## config.mk

```make
export PLATFORM = asap7
export DESIGN_NAME = fifo_rd_arbiter
export DESIGN_NICKNAME = d
export VERILOG_FILES = /design/src/rtl/fifo_rd_arbiter.sv
export SDC_FILE = /design/constraint.sdc
export NUM_CORES = 1
export LEC_CHECK = 0
export BUFFER_PORTS_ARGS = -buffer_cell BUFx2_ASAP7_75t_R
export CAP_MARGIN = 20
export CORE_UTILIZATION = 49
export CORNER = TC
export CTS_BUF_LIST = BUFx8_ASAP7_75t_R
export DETAILED_ROUTE_END_ITERATION = 10
export PLACE_DENSITY = 0.85
export RECOVER_POWER = 100
export SLEW_MARGIN = 10
export SYNTH_ARGS = -nofsm -noshare
export SYNTH_HDL_FRONTEND = slang
export SYNTH_SLANG_ARGS = --single-unit
```

## constraint.sdc

```tcl
# times in ps, capacitances in fF
create_clock -name rclk -period 275 [get_ports rclk]
set_clock_uncertainty 5 [all_clocks]
set_input_delay 13.75 -clock rclk [delete_from_list [all_inputs] [get_ports rclk]]
set_output_delay 13.75 -clock rclk [all_outputs]
set_load 1 [all_outputs]
```

## src/rtl/fifo_rd_arbiter.sv

```systemverilog
// Round-robin arbiter sharing one async-FIFO read port among NUM_REQ consumers.
// Define FIFO_ARB_BURST_EN for up to MAX_BURST pops per grant; otherwise one pop per grant.
module fifo_rd_arbiter #(
  parameter int NUM_REQ   = 4,
  parameter int DATA_SIZE = 8,
  parameter int MAX_BURST = 4
) (
  input  logic                 rclk,
  input  logic                 rrst,
  input  logic                 rempty,
  input  logic [DATA_SIZE-1:0] rdata,
  output logic                 rinc,
  input  logic [NUM_REQ-1:0]   req,
  input  logic [NUM_REQ-1:0]   rdy,
  output logic [NUM_REQ-1:0]   gnt,
  output logic [NUM_REQ-1:0]   rvalid,
  output logic [DATA_SIZE-1:0] dout,
  output logic                 busy
);

  localparam int IW = (NUM_REQ > 1) ? $clog2(NUM_REQ) : 1;

  typedef enum logic {IDLE, GRANT} state_t;

  state_t             state_reg, state_next;
  logic [IW-1:0]      g_reg, g_next;
  logic [IW-1:0]      last_reg, last_next;
  logic [NUM_REQ-1:0] gnt_reg, gnt_next;
  logic [IW-1:0]      pick, cand;
  logic [NUM_REQ-1:0] pick_onehot;
  logic               pick_valid;
  logic               xfer;
  logic               burst_done;

`ifdef FIFO_ARB_BURST_EN
  localparam int CW = $clog2(MAX_BURST + 1);
  logic [CW-1:0] cnt_reg, cnt_next;
  assign burst_done = (cnt_reg == CW'(MAX_BURST - 1));
`else
  logic unused_max_burst;
  assign unused_max_burst = ^MAX_BURST;
  assign burst_done       = 1'b1;
`endif

  // Descending scan so the closest requester after last_reg is the one that sticks.
  always_comb begin
    pick       = last_reg;
    pick_valid = 1'b0;
    cand       = '0;
    for (int off = NUM_REQ; off >= 1; off--) begin
      cand = IW'((int'(last_reg) + off) % NUM_REQ);
      if (req[cand]) begin
        pick       = cand;
        pick_valid = 1'b1;
      end
    end
  end

  genvar gi;
  generate
    for (gi = 0; gi < NUM_REQ; gi++) begin : g_lane
      assign pick_onehot[gi] = (pick == IW'(gi));
      assign rvalid[gi]      = gnt_reg[gi] & ~rempty;
    end
  endgenerate

  // Reset gates the pop combinationally so a mid-burst reset never loses a word.
  assign xfer = (state_reg == GRANT) & rdy[g_reg] & ~rempty & ~rrst;
  assign rinc = xfer;
  assign gnt  = gnt_reg;
  assign dout = rdata;
  assign busy = (state_reg == GRANT);

  always_comb begin
    state_next = state_reg;
    g_next     = g_reg;
    last_next  = last_reg;
    gnt_next   = gnt_reg;
`ifdef FIFO_ARB_BURST_EN
    cnt_next   = cnt_reg;
`endif
    case (state_reg)
      IDLE: begin
        if (pick_valid) begin
          state_next = GRANT;
          g_next     = pick;
          gnt_next   = pick_onehot;
`ifdef FIFO_ARB_BURST_EN
          cnt_next   = '0;
`endif
        end
      end
      GRANT: begin
`ifdef FIFO_ARB_BURST_EN
        if (xfer) cnt_next = cnt_reg + 1'b1;
`endif
        if ((xfer && burst_done) || !req[g_reg]) begin
          state_next = IDLE;
          gnt_next   = '0;
          last_next  = g_reg;
`ifdef FIFO_ARB_BURST_EN
          cnt_next   = '0;
`endif
        end
      end
      default: state_next = IDLE;
    endcase
  end

  always_ff @(posedge rclk) begin
    if (rrst) begin
      state_reg <= IDLE;
      g_reg     <= '0;
      gnt_reg   <= '0;
      last_reg  <= IW'(NUM_REQ - 1);
`ifdef FIFO_ARB_BURST_EN
      cnt_reg   <= '0;
`endif
    end else begin
      state_reg <= state_next;
      g_reg     <= g_next;
      gnt_reg   <= gnt_next;
      last_reg  <= last_next;
`ifdef FIFO_ARB_BURST_EN
      cnt_reg   <= cnt_next;
`endif
    end
  end

endmodule

```

## asap7_excerpts/config.mk

```make
# Excerpt of asap7/config.mk
# A value set with ?= is a default, which the design's own settings replace.
export DONT_USE_CELLS          = *x1p*_ASAP7* *xp*_ASAP7*
export DONT_USE_CELLS          += SDF* ICG*
export IO_PLACER_H             ?= M4
export IO_PLACER_V             ?= M5
export PLACE_DENSITY ?= 0.60
export MIN_ROUTING_LAYER       ?= M2
export MIN_CLK_ROUTING_LAYER   ?= M4
export MAX_ROUTING_LAYER       ?= M7
```

## asap7_excerpts/tech.lef

```lef
# Excerpt of asap7/lef/asap7_tech_1x_201209.lef
LAYER M2
  TYPE ROUTING ;
  DIRECTION HORIZONTAL ;
  WIDTH 0.018 ;
  PITCH 0.045 0.036 ;
END M2
LAYER M3
  TYPE ROUTING ;
  DIRECTION VERTICAL ;
  PITCH 0.036 ;
  WIDTH 0.018 ;
END M3
LAYER M4
  TYPE ROUTING ;
  DIRECTION HORIZONTAL ;
  PITCH 0.048 ;
  WIDTH 0.024 ;
END M4
LAYER M5
  TYPE ROUTING ;
  DIRECTION VERTICAL ;
  PITCH 0.048 ;
  WIDTH 0.024 ;
END M5
LAYER M6
  TYPE ROUTING ;
  DIRECTION HORIZONTAL ;
  PITCH 0.064 ;
  WIDTH 0.032 ;
END M6
LAYER M7
  TYPE ROUTING ;
  DIRECTION VERTICAL ;
  PITCH 0.064 ;
  WIDTH 0.032 ;
  TYPE ROUTING ;
  DIRECTION VERTICAL ;
END M7
# Excerpt of asap7/lef/asap7sc7p5t_28_R_1x_220121a.lef
SITE asap7sc7p5t
  CLASS CORE ;
  SIZE 0.054 BY 0.270 ;
END asap7sc7p5t
```

## asap7_excerpts/setRC.tcl

```tcl
# Excerpt of asap7/setRC.tcl
# Resistance in kohm and capacitance in fF, per um of wire. Final timing uses extracted values instead.
set_layer_rc -layer M2 -resistance 4.62311E-02 -capacitance 1.84542E-01
set_layer_rc -layer M3 -resistance 3.63251E-02 -capacitance 1.53955E-01
set_layer_rc -layer M4 -resistance 2.03083E-02 -capacitance 1.89434E-01
set_layer_rc -layer M5 -resistance 1.93005E-02 -capacitance 1.71593E-01
set_layer_rc -layer M6 -resistance 1.18619E-02 -capacitance 1.76146E-01
set_layer_rc -layer M7 -resistance 1.25311E-02 -capacitance 1.47030E-01
set_wire_rc -signal -resistance 3.23151E-02 -capacitance 1.73323E-01
set_wire_rc -clock -resistance 5.13971E-02 -capacitance 1.44549E-01
```

## asap7_excerpts/cells.lib

```liberty
/* Excerpt of the cell library that the flow read, with its values unchanged. Cells: for some kinds
   of gate, the type with the most instances after synthesis (run 1). Some cells of the worst setup
   path after synthesis (run 1) are included. Delay tables are given for some arcs of that path, cut
   to the rows and columns near its slews and loads. Of an arc's conditions, only those that set its
   delay on the path are kept. Further tables are examples, with their first few index points only.
   All files have the units and conditions of the first. Other cells, attributes and tables are
   omitted. */
/* asap7/lib/NLDM/asap7sc7p5t_INVBUF_RVT_TT_nldm_220122.lib.gz */
library (asap7sc7p5t_INVBUF_RVT_TT_nldm_211120) {
  delay_model : table_lookup;
  capacitive_load_unit (1,ff);
  leakage_power_unit : "1pW";
  time_unit : "1ps";
  voltage_unit : "1V";
  nom_temperature : 25;
  nom_voltage : 0.7;
  operating_conditions (PVT_0P7V_25C) {
    process : 1;
    temperature : 25;
    voltage : 0.7;
  }
  lu_table_template (delay_template_7x7_x1) {
    variable_1 : input_net_transition;
    variable_2 : total_output_net_capacitance;
  }
  cell (BUFx2_ASAP7_75t_R) {
    area : 0.0729;
    leakage_power () {
      value : 136.426;
    }
    pin (Y) {
      direction : output;
      function : "A";
    }
    pin (A) {
      direction : input;
      capacitance : 0.534279;
    }
  }
  cell (BUFx6f_ASAP7_75t_R) {
    area : 0.1458;
    pin (Y) {
      direction : output;
      function : "A";
      timing () {
        related_pin : "A";
        timing_sense : positive_unate;
        timing_type : combinational;
        cell_fall (delay_template_7x7_x1) {
          index_1 ("10, 20");
          index_2 ("5.76, 11.52, 23.04");
          values ( \
            "19.9362, 23.7036, 30.4251", \
            "23.4789, 27.2467, 33.9522" \
          );
        }
      }
    }
    pin (A) {
      direction : input;
      capacitance : 1.20287;
    }
  }
  cell (INVx1_ASAP7_75t_R) {
    area : 0.04374;
    leakage_power () {
      value : 51.1588;
    }
    pin (Y) {
      direction : output;
      function : "!A";
    }
    pin (A) {
      direction : input;
      capacitance : 0.619928;
    }
  }
}
/* asap7/lib/NLDM/asap7sc7p5t_OA_RVT_TT_nldm_211120.lib.gz */
library (asap7sc7p5t_OA_RVT_TT_nldm_211120) {
  lu_table_template (delay_template_7x7_x1) {
    variable_1 : input_net_transition;
    variable_2 : total_output_net_capacitance;
  }
  cell (OA211x2_ASAP7_75t_R) {
    area : 0.11664;
    leakage_power () {
      value : 158.446;
    }
    pin (Y) {
      direction : output;
      function : "(A1 * B * C) + (A2 * B * C)";
      timing () {
        related_pin : "B";
        timing_sense : positive_unate;
        timing_type : combinational;
        when : "(A1 * A2 * C)";
        cell_fall (delay_template_7x7_x1) {
          index_1 ("5, 10, 20");
          index_2 ("1.44, 2.88");
          values ( \
            "35.09, 39.0991", \
            "36.8354, 40.8781", \
            "40.1358, 44.159" \
          );
        }
      }
    }
    pin (A1) {
      direction : input;
      capacitance : 0.488092;
    }
    pin (A2) {
      direction : input;
      capacitance : 0.516908;
    }
    pin (B) {
      direction : input;
      capacitance : 0.393812;
    }
    pin (C) {
      direction : input;
      capacitance : 0.404454;
    }
  }
}
/* asap7/lib/NLDM/asap7sc7p5t_SEQ_RVT_TT_nldm_220123.lib */
library (asap7sc7p5t_SEQ_RVT_TT_nldm_220123) {
  lu_table_template (delay_template_7x7) {
    variable_1 : input_net_transition;
    variable_2 : total_output_net_capacitance;
  }
  power_lut_template (passive_power_template_7x1) {
    variable_1 : input_transition_time;
  }
  cell (DFFHQNx1_ASAP7_75t_R) {
    area : 0.2916;
    leakage_power () {
      value : 229.737;
    }
    pin (QN) {
      direction : output;
      function : "IQN";
      timing () {
        related_pin : "CLK";
        timing_sense : non_unate;
        timing_type : rising_edge;
        cell_rise (delay_template_7x7) {
          index_1 ("5, 10");
          index_2 ("0.72, 1.44, 2.88");
          values ( \
            "46.8856, 51.7585, 59.6949", \
            "48.6113, 53.4897, 61.4278" \
          );
        }
      }
    }
    pin (CLK) {
      direction : input;
      capacitance : 0.474736;
      internal_power () {
        when : "(!D * !QN)";
        fall_power (passive_power_template_7x1) {
          index_1 ("5, 10");
          values ( \
            "0.573837, 0.570405" \
          );
        }
      }
    }
    pin (D) {
      direction : input;
      capacitance : 0.558822;
    }
    ff (IQN,IQNN) {
      clocked_on : "CLK";
      next_state : "!D";
    }
  }
}
/* asap7/lib/NLDM/asap7sc7p5t_SIMPLE_RVT_TT_nldm_211120.lib.gz */
library (asap7sc7p5t_SIMPLE_RVT_TT_nldm_211120) {
  lu_table_template (delay_template_7x7_x1) {
    variable_1 : input_net_transition;
    variable_2 : total_output_net_capacitance;
  }
  cell (NAND2x1_ASAP7_75t_R) {
    area : 0.08748;
    pin (Y) {
      direction : output;
      function : "(!A) + (!B)";
      timing () {
        related_pin : "A";
        timing_sense : negative_unate;
        timing_type : combinational;
        cell_fall (delay_template_7x7_x1) {
          index_1 ("10, 20");
          index_2 ("0.72, 1.44");
          values ( \
            "8.81233, 10.9406", \
            "10.6367, 13.1409" \
          );
        }
      }
    }
    pin (A) {
      direction : input;
      capacitance : 0.990183;
    }
    pin (B) {
      direction : input;
      capacitance : 0.990331;
    }
  }
}
```

Yosys cells after proc, flatten, opt, wreduce, memory -nomap -nowiden
Index checks and enable logic that the tools add are counted.

Equality and inequality tests: 5. Add/subtract/negate cells: 4. Order comparisons: 5. Reductions and logical operators: 6. Mux-type cells: 26. Bitwise gates (word level): 10.

Operators with widths (number): 2-bit by 3-bit less-than comparator with 1-bit output (second input constant) (5); 1-bit binary-select mux with 2-bit select (6); 1-bit two-way mux (12); 2-bit two-way mux (4); 4-bit two-way mux (2); 4-bit one-hot mux with 2 select lines (1); 1-bit bitwise AND (7); 2-bit AND reduction (3); 2-bit by 1-bit adder with 2-bit output (second input constant) (2); 2-bit adder (second input constant) (2); 2-bit equality test (second input constant) (2); 1-bit NOT (3); 2-bit by 1-bit equality test with 1-bit output (second input constant) (1); 2-bit logical NOT (1); 2-bit by 1-bit != test with 1-bit output (second input constant) (1); 2-bit != test (second input constant) (1); 1-bit one-hot mux with 2 select lines (1); 1-bit logical NOT (1); 1-bit logical OR (1).

Bits of input ports: 19. Word-level logic and storage cells: 60. Register bits: 9. Output and inout port bits: 18.

Logic depth before layout (Yosys ltp)
Gate-level depths: netlist (run 1).

Word-level depth: 10. Mapped depth: 7. Mapped depth without buffers: 5.

Worst setup path before layout (run 1)
Ideal clock, no wire load.

Path kind: reg2reg. Start point: reg g_reg[0]. End point: reg gnt_reg[0], in the netlist gnt[0]. Arrival time: 229.0 ps. Library setup time: 19.8 ps. Clock period less this slack: 253.8 ps. Path buffers: 2. Cell stages (with the launch flop): 8. Required time: 250.2 ps. Slack: 21.2 ps. Cell sequence: DFFHQNx1 BUFx6f NAND2x1 OA211x2 OR3x1 BUFx6f NAND3x1 AO31x2.

Longest elaborated chain between the ends: 8. Elaborated cells between the ends (all ways): 11. Classes of those cells: eq/ne (1); mux (4); bitwise (3); reduce/logical (3).

RTL lines: from (decl) (RTL line 26) `logic [IW-1:0] g_reg, g_next;`; from (signal assigned) (RTL line 121) `g_reg <= g_next;`; 1-bit binary-select mux with 2-bit select (RTL line 68) `assign xfer = (state_reg == GRANT) & rdy[g_reg] & ~rempty & ~rrst;`; 1-bit two-way mux (implied by the code) (RTL line 68); 1-bit bitwise AND (3 in series) (RTL line 68); 1-bit logical OR (*) (RTL line 97) `if ((xfer && burst_done) || !req[g_reg]) begin`; 2-bit by 1-bit != test with 1-bit output (no line) (*); 2-bit AND reduction (no line) (*); to (signal assigned) (RTL line 122) `gnt_reg <= gnt_next;`; to (decl) (RTL line 28) `logic [NUM_REQ-1:0] gnt_reg, gnt_next;`.

Every way passes the cells marked *; elsewhere a longest branch is shown, timed or not. The select of a mux whose other input is x is not followed. A chain may end at the register's enable or synchronous reset.

Worst setup path after layout (run 1)
Start point: reg g_reg[0]. End point: out rinc.

Longest elaborated chain between the ends: 5.

RTL lines: 1-bit binary-select mux with 2-bit select (RTL line 68); 1-bit two-way mux (implied by the code) (RTL line 68); 1-bit bitwise AND (3 in series) (RTL line 68); to (decl) (RTL line 12) `output logic rinc,`.

No other way between the ends. The select of a mux whose other input is x is not followed.

The excerpt's cells in the synthesized netlist (run 1)
Cells by type: INVx1 (number 17, total area 0.744 um^2); DFFHQNx1 (number 9, total area 2.624 um^2); BUFx2 (number 8, total area 0.583 um^2); OA211x2 (number 6, total area 0.700 um^2); NAND2x1 (number 5, total area 0.437 um^2); BUFx6f (number 2, total area 0.292 um^2); other types (18) (number 38, total area 4.593 um^2); all cells (number 85, total area 9.973 um^2).

Slew, load and delay along the worst setup path after synthesis (run 1)
Ideal clock, no wire load.

Path kind: reg2reg. Clock arrival at the launching flip-flop: 0.0 ps.

Arc by arc: DFFHQNx1 (pins CLK -> QN, edges rise -> rise, input slew 0.0 ps, output load 1.20 fF, cell delay 48.4 ps); BUFx6f (pins A -> Y, edges rise -> rise, input slew 22.5 ps, output load 6.51 fF, cell delay 23.3 ps); NAND2x1 (pins A -> Y, edges rise -> fall, input slew 14.1 ps, output load 0.39 fF, cell delay 8.5 ps); OA211x2 (pins B -> Y, edges fall -> fall, input slew 6.9 ps, output load 0.55 fF, cell delay 33.3 ps); OR3x1 (pins B -> Y, edges fall -> fall, input slew 12.5 ps, output load 1.66 fF, cell delay 33.7 ps); BUFx6f (pins A -> Y, edges fall -> fall, input slew 18.2 ps, output load 7.17 fF, cell delay 23.8 ps); NAND3x1 (pins A -> Y, edges fall -> rise, input slew 12.9 ps, output load 4.38 fF, cell delay 27.6 ps); AO31x2 (pins A1 -> Y, edges rise -> rise, input slew 57.1 ps, output load 0.56 fF, cell delay 30.4 ps).

Arrival time: 229.0 ps. Required time: 250.2 ps. Slack: 21.2 ps.

==> results of run 1 <==
[critical path: cells and delay by family, from the launching register on]
kind            cells  cell delay [ps]
flops               1               66
simple gates        2               52
buf+inv             3               51
compound gates      1               35
[worst min-delay path by stage]
stage             start        end  depth (start not counted)
2_1_floorplan    rempty  rvalid[0]                          1
3_3_place_gp   rdata[3]    dout[3]                          0
5_1_grt            rrst     gnt[1]                          3
4_1_cts            rrst     gnt[1]                          3
6_report           rrst     gnt[1]                          3
3_5_place_dp   rdata[3]    dout[3]                          0
[final cells by class]
class	count	share of cell area, %
timing repair buffer	24	14.54
clock buffer	3	4.220
tap	32	7.503
sequential	9	21.10
multi-input combinational	49	46.19
inverter	17	6.096
clock inverter	1	0.3517
[Yosys cell counts]
master / number / area (um^2)
NOR2x1: 5 / 0.4374
AO22x1: 2 / 0.2624
BUFx6f: 2 / 0.2916
AO31x2: 4 / 0.9331
AOI21x1: 2 / 0.2333
OA211x2: 6 / 0.6998
AND3x1: 4 / 0.3499
AO21x1: 2 / 0.1750
AO32x1: 1 / 0.1166
OR3x1: 2 / 0.1750
INVx1: 17 / 0.7436
NAND2x1: 5 / 0.4374
DFFHQNx1: 9 / 2.624
AND5x1: 4 / 0.4666
BUFx2: 8 / 0.5832
OR2x2: 1 / 0.08748
AND2x2: 1 / 0.08748
NAND3x1: 1 / 0.1604
NOR3x1: 1 / 0.1604
OA21x2: 2 / 0.2041
OR4x1: 1 / 0.1021
AO221x1: 1 / 0.1458
AOI22x1: 1 / 0.1458
OAI21x1: 3 / 0.3499
[per-stage QoR]
step	utilization [%]	cell area (um^2)	power (uW)	setup slack [ps]
2_1_floorplan	-	9.973	95.69	21.21
3_3_place_gp	60.69	11.75	104.1	14.49
3_5_place_dp	60.69	11.75	105.3	8.500
4_1_cts	64.38	12.47	157.7	8.587
5_1_grt	64.23	12.44	161.9	3.205
6_report	64.23	12.44	157.7	9.114
[power groups by stage]
stage,registers (uW),clock network (uW),logic (uW)
6_report,53.6,53.0,51.2
3_3_place_gp,54.1,0,50.1
5_1_grt,54.0,54.3,53.6
2_1_floorplan,52.9,0,42.8
4_1_cts,53.6,52.3,51.9
3_5_place_dp,54.4,0,50.9
[per-layer routing]
metal | up-vias | share of wire [%] | global-route usage (%) | wire length [um]
M7 | - | 0 | 0 | 0
M6 | 0 | 0 | 0.1558 | 0
M5 | 2 | 7.7 | 4.098 | 16
M4 | 25 | 14 | 3.900 | 29
M3 | 49 | 46 | 13.45 | 97
M2 | 404 | 31 | 10.77 | 65
M1 | 326 | - | - | -
[cells by family (layout without fill, tap and decap cells)]
logic type             after synthesis  after routing  synth area share, %
AND/OR/NAND/NOR                     25             25                24.71
buffers and inverters               27             45                16.23
AO/OA/AOI/OAI                       24             24                32.75
flip-flops                           9              9                26.32
[timing repair]
action	4_1_cts	5_1_grt
hold buffers	0	0
gates resized for setup	3	0
setup buffers	1	0
endpoints found under the setup margin	1	0
==> impl_metrics.csv, run 1 <==
group,metric,value,unit
floorplan,fp.dieH,6.511,um
setup_path,crit_end,"rinc",
setup_path,critical_path.max_stage_delay,66,ps
floorplan,num_io_pins,37,
clocking,path_clk_slew,11,ps
sta,final.min_clock_period,265.9,ps
final_layout,layout-drive-gt1-share,41.75,%
clocking,htreeDepth,1,
route,wl,209,um
route,drtPass1Iterations,4,
final_layout,layout.cells.most_common,"BUFx2",
setup_path,worst-r2r-setup-slack,11,ps
setup_path,crit_path_max_fanout,6,
run_status,status,"finished clean",
grt,grt_max_degree,11,
sta,hold_viol_final,0,
clocking,clockBufferDepth,2,
final_layout,register_area,2.624,um^2
clocking,numCtsBuffers,3,
final_layout,antenna_cells,0,
sta,whs,12.32,ps
final_layout,layout_common_cells,"BUFx2, INVx1, DFFHQNx1",
run,cap_violations,0,
sta,relSlewSlack,78.40,%
logic_synthesis,syn_inst,85,
floorplan,core-area,19.36,um^2
sta,min_period_over_period,96.69,%
logic_synthesis,syn_area,9.973,um^2
setup_path,worstPathCellList,"NAND2x1, OA211x2, OR3x2, BUFx4f, INVx1, BUFx2",
floorplan,start_util,51.51,%
final_layout,nets,123,
setup_path,r2r_end,"gnt[0]",
pwr,pwr-share-seq,34.0,%
logic_synthesis,synth_warnings,1,
logic_synthesis,synth_cell_types,24,
setup_path,arrival,247,ps
sta,maxSlewViolCount,0,
pwr,power_density,12680,nW/um^2
route,post-route-drc-count,0,
pwr,p_leak,0.01016,uW
clocking,clk-insertion-delay-late,42,ps
pwr,internal-power,109.7,uW
placement,gp_congestion,0.4935,
logic_synthesis,seq_area_frac_synth,26.32,%
pwr,power_switching,48.04,uW
pwr,ir_worst_vdd,4.339,mV
final_layout,nFillCells,117,
route,vias_per_cell,5.970,
pwr,clkPwrFrac,33.6,%
setup_path,cp-startpoint,"g_reg[0]",
setup_path,crit_path_end_kind,"output port",
grt,grt_pass1_vias,848,
min_path,holdCritPathClass,"in -> reg",
route,drt-initial-drc-count,12,
route,routedWlPerCell,1.548,um
placement,port_buffers,20,
setup_path,r2r_cells,6,
final_layout,layout.cells.non_filler,135,
grt,grt_overflow,0,
clocking,cts.sinks,9,
sta,worstMarginPinSlew,69.13,ps
placement,place_hpwl,172.2,um
placement,placed_cells,130,
final_layout,area_growth,24.70,%
setup_path,worstSetupStartpointType,"register",
pwr,comb_power_share,32.4,%
pwr,swShare,30.46,%
sta,finalSetupTns,0,ps
route,ant_nets,0,
grt,grt_pass1_wl,343,um
setup_path,r2r-start,"g_reg[0]",
grt,track_usage,6.570,%
route,num_vias,806,
clocking,cts_tree,"built",
floorplan,rows,16,
sta,rsz0062_at_grt,"no",
clocking,root_buffer,"BUFx8",
floorplan,die-area,42.39,um^2
final_layout,largest_reg_flops,4,
sta,fmax,3761,MHz
setup_path,worst-setup-path-type,"reg -> out",
logic_synthesis,avgSynthCellArea,0.1173,um^2
floorplan,die_w,6.511,um
setup_path,slowest_stage,"DFFHQNx1",
sta,setup_violations,0,
logic_synthesis,syn_nets,104,
final_layout,multi_input_area,5.745,um^2
setup_path,required,256,ps
logic_synthesis,ys_ff_latch,9,
Note: power is estimated with default switching activity, not from simulation.
==> inputs of run 2 (changes only) <==
--- a/config.mk
+++ b/config.mk
@@ -13,6 +13,7 @@
 export DETAILED_ROUTE_END_ITERATION = 10
 export PLACE_DENSITY = 0.85
 export RECOVER_POWER = 100
+export REMOVE_ABC_BUFFERS = 1
 export SLEW_MARGIN = 10
 export SYNTH_ARGS = -nofsm -noshare
 export SYNTH_HDL_FRONTEND = slang
==> constraint.sdc (replaced) <==
# times in ps, capacitances in fF
create_clock -name rclk -period 250 [get_ports rclk]
set_clock_uncertainty 5 [all_clocks]
set_input_delay 12.5 -clock rclk [delete_from_list [all_inputs] [get_ports rclk]]
set_output_delay 12.5 -clock rclk [all_outputs]
set_load 1 [all_outputs]
==> run 2 against run 1 <==
Power rose by 11%. Wire length down 6.2%. Count of clock-buffer cells in the layout is the same. The flow now finishes with violations (setup timing). Largest cell class unchanged. Global-route usage is 0.61 points lower.
==> impl_metrics.csv, run 2 (synthesis results as in run 1) <==
group,metric,value,unit
run_status,status,"complete, but fails checks",
run_status,violations,"setup timing",
final_layout,multi_input_area,5.745,um^2
clocking,cts_tree,"built",
grt,grt_overflow,0,
route,drtPass1Iterations,4,
route,num_vias,801,
final_layout,antenna_cells,0,
placement,place_hpwl,160,um
final_layout,largest_reg_flops,4,
route,wl_m2,68,um
clocking,hold_buffers,0,
route,m4_length,21,um
route,wl,196,um
route,vias_per_cell,5.804,
pwr,power_density,13810,nW/um^2
sta,whs,10.40,ps
final_layout,layout_common_cells,"BUFx2, INVx1, DFFHQNx1",
pwr,p_leak,0.01072,uW
floorplan,fp.dieH,6.511,um
floorplan,rows,16,
route,ant_nets,0,
setup_path,critical_path.max_stage_delay,66,ps
final_layout,layout-drive-gt1-share,42.45,%
grt,grt_max_degree,11,
sta,relSlewSlack,77.42,%
floorplan,die_w,6.511,um
floorplan,core-area,19.36,um^2
grt,grt_pass1_vias,789,
sta,worst_slack,-9.818,ps
grt,grt_pass1_wl,314,um
sta,rsz0062_at_grt,"yes",
setup_path,required,276,ps
setup_path,worst-r2r-setup-slack,-10,ps
sta,maxSlewViolCount,0,
setup_path,arrival,286,ps
final_layout,register_area,2.624,um^2
grt,track_usage,5.963,%
sta,setup_violations,7,
setup_path,worstPathCellList,"BUFx3, NAND2x1, OA211x2, OAI21x1, AND5x1, AO31x2",
setup_path,path_buf_inv,1,
sta,finalSetupTns,-46.33,ps
clocking,path_clk_slew,11,ps
sta,fmax,3849,MHz
setup_path,crit_path_end_kind,"register",
clocking,clockBufferDepth,2,
run,cap_violations,0,
clocking,clk-insertion-delay-late,42,ps
floorplan,start_util,51.51,%
final_layout,area_growth,27.63,%
clocking,root_buffer,"BUFx8",
min_path,holdCritPathClass,"in -> reg",
setup_path,crit_family,"compound AO/OA/AOI/OAI gates",
sta,final.min_clock_period,259.8,ps
final_layout,nets,126,
final_layout,layout.cells.most_common,"BUFx2",
route,post-route-drc-count,0,
pwr,ir_worst_vdd,4.176,mV
placement,port_buffers,20,
route,routedWlPerCell,1.420,um
floorplan,num_io_pins,37,
clocking,htreeDepth,1,
floorplan,die-area,42.39,um^2
sta,min_period_over_period,103.9,%
sta,hold_viol_final,0,
final_layout,final_util,65.74,%
setup_path,worstSetupStartpointType,"register",
route,drt-initial-drc-count,11,
setup_path,worst-setup-path-type,"reg -> reg",
route,wl_m3,88,um
setup_path,slowest_stage,"DFFHQNx1",
sta,worstMarginPinSlew,72.24,ps
clocking,cts.sinks,9,
placement,gp_congestion,0.4827,
setup_path,crit_path_max_fanout,6,
clocking,numCtsBuffers,3,
final_layout,nFillCells,105,
run 2: changes by cell type in the layout (fill, tap and decap cells not counted), sizes merged:
cell / previous run / this run
BUF: 27 / 30
run 2: repair_timing:
item	CTS	global route
pin swaps	8	3
setup endpoints to repair	7	8
setup buffers	2	0
gates resized for setup	1	0
run 2: cell type report:
class | count | area share (%)
inverter | 17 | 5.842
multi-input combinational | 49 | 45.13
tap | 32 | 7.331
timing repair buffer | 27 | 16.61
clock inverter | 1 | 0.3436
clock buffer | 3 | 4.124
sequential | 9 | 20.62
run 2: metal layers:
metal / global-route usage [%] / vias to the layer above / part of all wire (%)
M7: 0 / - / 0
M6: 1.558 / 0 / 1.5
M5: 3.484 / 8 / 7.7
M4: 2.800 / 20 / 11
M3: 11.40 / 46 / 45
M2: 10.80 / 395 / 35
M1: - / 332 / -
run 2: path summary, 6_finish.rpt:
check	end	from	cells past startpoint
max	gnt[2]	g_reg[0]	6
max reg2reg	gnt[2]	g_reg[0]	6
min reg2reg	last_reg[1]	last_reg[1]	2
min	gnt[0]	rrst	3
run 2: worst register-to-register path: stages (launching register included):
cell,delay [ps]
DFFHQNx1,66
BUFx3,31
NAND2x1,10
OA211x2,36
OAI21x1,28
AND5x1,47
AO31x2,26
run 2: power breakdown:
group,switching [uW],leakage [uW],internal (uW)
clock,16.9,0.000742,41.2
combinational,30.7,0.00798,29.4
sequential,5.19,0.00201,52.4
run 2: metrics by stage:
| stage | worst slack [ps] | total power, uW | cells | area (um^2) |
|---|---|---|---|---|
| global placement | -10.10 | 117.9 | 133 | 12.07 |
| detailed placement | -13.24 | 118.9 | 133 | 12.07 |
| floorplan | -26.20 | 100.3 | 75 | 9.098 |
| CTS | -7.980 | 176.4 | 138 | 12.74 |
| global route | -15.25 | 181.2 | 138 | 12.73 |
| finish | -9.818 | 175.8 | 138 | 12.73 |
==> inputs of run 3 (changes only) <==
--- a/config.mk
+++ b/config.mk
@@ -7,11 +7,11 @@
 export LEC_CHECK = 0
 export BUFFER_PORTS_ARGS = -buffer_cell BUFx2_ASAP7_75t_R
 export CAP_MARGIN = 20
-export CORE_UTILIZATION = 49
+export CORE_UTILIZATION = 44
 export CORNER = TC
 export CTS_BUF_LIST = BUFx8_ASAP7_75t_R
 export DETAILED_ROUTE_END_ITERATION = 10
-export PLACE_DENSITY = 0.85
+export PLACE_DENSITY = 0.81
 export RECOVER_POWER = 100
 export REMOVE_ABC_BUFFERS = 1
 export SLEW_MARGIN = 10
==> constraint.sdc (replaced) <==
# times in ps, capacitances in fF
create_clock -name rclk -period 230 [get_ports rclk]
set_clock_uncertainty 5 [all_clocks]
set_input_delay 11.5 -clock rclk [delete_from_list [all_inputs] [get_ports rclk]]
set_output_delay 11.5 -clock rclk [all_outputs]
set_load 1 [all_outputs]
==> run 3 against run 2 <==
The run still ends with setup timing unresolved. Sequential cell count stayed put. Clock power increased by 8.8%. Largest cell class unchanged. Worst hold slack worse by 2.1 ps. Critical path depth unchanged. Largest power group unchanged. Power increased by 10%. Core utilization decreased by 5.9 points. Combinational power rose by 12%.
==> impl_metrics.csv, run 3 (synthesis results as in run 1) <==
group,metric,value,unit
run_status,status,"complete, but fails checks",
run_status,violations,"setup timing",
min_path,holdCritPathClass,"in -> reg",
sta,finalSetupTns,-211.1,ps
clocking,hold_buffers,0,
clocking,root_buffer,"BUFx8",
sta,worst_slack,-30.44,ps
route,routedWlPerCell,1.518,um
final_layout,area_growth,29.38,%
run,cap_violations,0,
route,post-route-drc-count,0,
sta,maxSlewViolCount,0,
pwr,ir_worst_vdd,3.863,mV
sta,hold_viol_final,0,
clocking,clockBufferDepth,2,
setup_path,crit_path_max_fanout,6,
placement,gp_congestion,0.5127,
grt,grt_max_degree,11,
sta,setup_violations,8,
route,wl_m3,99,um
route,drt-initial-drc-count,17,
sta,whs,8.256,ps
final_layout,largest_reg_flops,4,
sta,rsz0062_at_grt,"yes",
final_layout,layout.cells.most_common,"BUFx2",
placement,place_hpwl,174.4,um
sta,fmax,3840,MHz
route,wl_m2,66,um
setup_path,worstSetupStartpointType,"register",
clocking,clk-insertion-delay-late,42,ps
clocking,cts_tree,"built",
final_layout,nFillCells,128,
grt,grt_pass1_vias,879,
clocking,htreeDepth,1,
setup_path,worstPathCellList,"BUFx6f, NAND2x1, OA211x2, OAI21x1, AND5x1, AO31x2",
sta,relSlewSlack,77.60,%
final_layout,layout.cells.non_filler,141,
pwr,p_leak,0.01090,uW
setup_path,worst-setup-path-type,"reg -> reg",
clocking,cts.sinks,9,
route,num_vias,858,
grt,track_usage,6.401,%
placement,placed_cells,136,
floorplan,fp.dieH,6.760,um
final_layout,layout_common_cells,"BUFx2, INVx1, DFFHQNx1",
floorplan,num_io_pins,37,
sta,min_period_over_period,113.2,%
sta,final.min_clock_period,260.4,ps
setup_path,slowest_stage,"DFFHQNx1",
final_layout,multi_input_area,5.745,um^2
grt,grt_pass1_wl,351,um
route,ant_nets,0,
final_layout,nets,127,
setup_path,critical_path.max_stage_delay,69,ps
final_layout,antenna_cells,0,
final_layout,layout-drive-gt1-share,43.93,%
clocking,numCtsBuffers,3,
route,m4_length,27,um
setup_path,arrival,287,ps
final_layout,register_area,2.624,um^2
floorplan,die_w,6.760,um
route,drtPass1Iterations,4,
floorplan,core-area,21.56,um^2
floorplan,start_util,46.25,%
clocking,path_clk_slew,11,ps
setup_path,crit_path_end_kind,"register",
pwr,power_density,14990,nW/um^2
route,wl,214,um
setup_path,required,256,ps
placement,port_buffers,20,
grt,grt_overflow,0,
floorplan,rows,17,
route,vias_per_cell,6.085,
floorplan,die-area,45.70,um^2
sta,worstMarginPinSlew,71.68,ps
==> run 3: changes by cell type in the layout (fill, tap and decap cells not counted), sizes merged <==
cell,delta
BUF,+1
==> run 3: layer usage <==
layer / GRT usage, % / share of wire (%) / vias to the layer above
M7: 0 / 0 / -
M6: 1.802 / 1.4 / 0
M5: 4.335 / 7.5 / 8
M4: 1.732 / 13 / 19
M3: 12.60 / 46 / 59
M2: 11.69 / 31 / 438
M1: - / - / 334
==> run 3: worst max-delay path, delay by kind of cell (launching register included) <==
| family | cells | cell delay (ps) |
|---|---|---|
| AO/OA/AOI/OAI | 3 | 91 |
| flip-flops | 1 | 69 |
| AND/OR/NAND/NOR | 2 | 56 |
| buffers and inverters | 1 | 28 |
==> run 3: path summary, 6_finish.rpt <==
path	slack, ps	start	cells after the start	end
hold reg to reg	81	gnt[1]	3	gnt[1]
hold / removal	8	rrst	3	gnt[1]
setup reg to reg	-30	g_reg[0]	6	gnt[0]
setup / recovery	-30	g_reg[0]	6	gnt[0]
==> run 3: repair_timing <==
action / 4_1_cts / 5_1_grt
endpoints found under the setup margin: 8 / 8
setup buffers: 1 / 0
gates resized for setup: 3 / 0
pin swaps: 4 / 3
==> run 3: layout make-up <==
| cell class | count | share of cell area, % |
|---|---|---|
| tap | 34 | 7.684 |
| inverter | 17 | 5.876 |
| clock buffer | 3 | 4.068 |
| sequential | 9 | 20.34 |
| multi-input combinational | 49 | 44.52 |
| clock inverter | 1 | 0.3390 |
| timing repair buffer | 28 | 17.18 |
==> run 3: report_power, final <==
part	internal [uW]	leakage, uW	switching (uW)
Clock	44.8	0.000742	18.5
Sequential	57.0	0.00201	6.10
Combinational	33.3	0.00815	33.7
Total	135	0.0109	58.2
==> run 3: per-stage QoR <==
step / total power, uW / utilization, % / worst slack (ps) / cell area (um^2)
6_report: 193.4 / 59.84 / -30.44 / 12.90
3_3_place_gp: 129.3 / 56.66 / -29.34 / 12.22
2_1_floorplan: 109.0 / - / -46.20 / 9.098
4_1_cts: 194.0 / 59.91 / -28.77 / 12.92
3_5_place_dp: 130.9 / 56.66 / -33.74 / 12.22
5_1_grt: 198.7 / 59.84 / -34.42 / 12.90
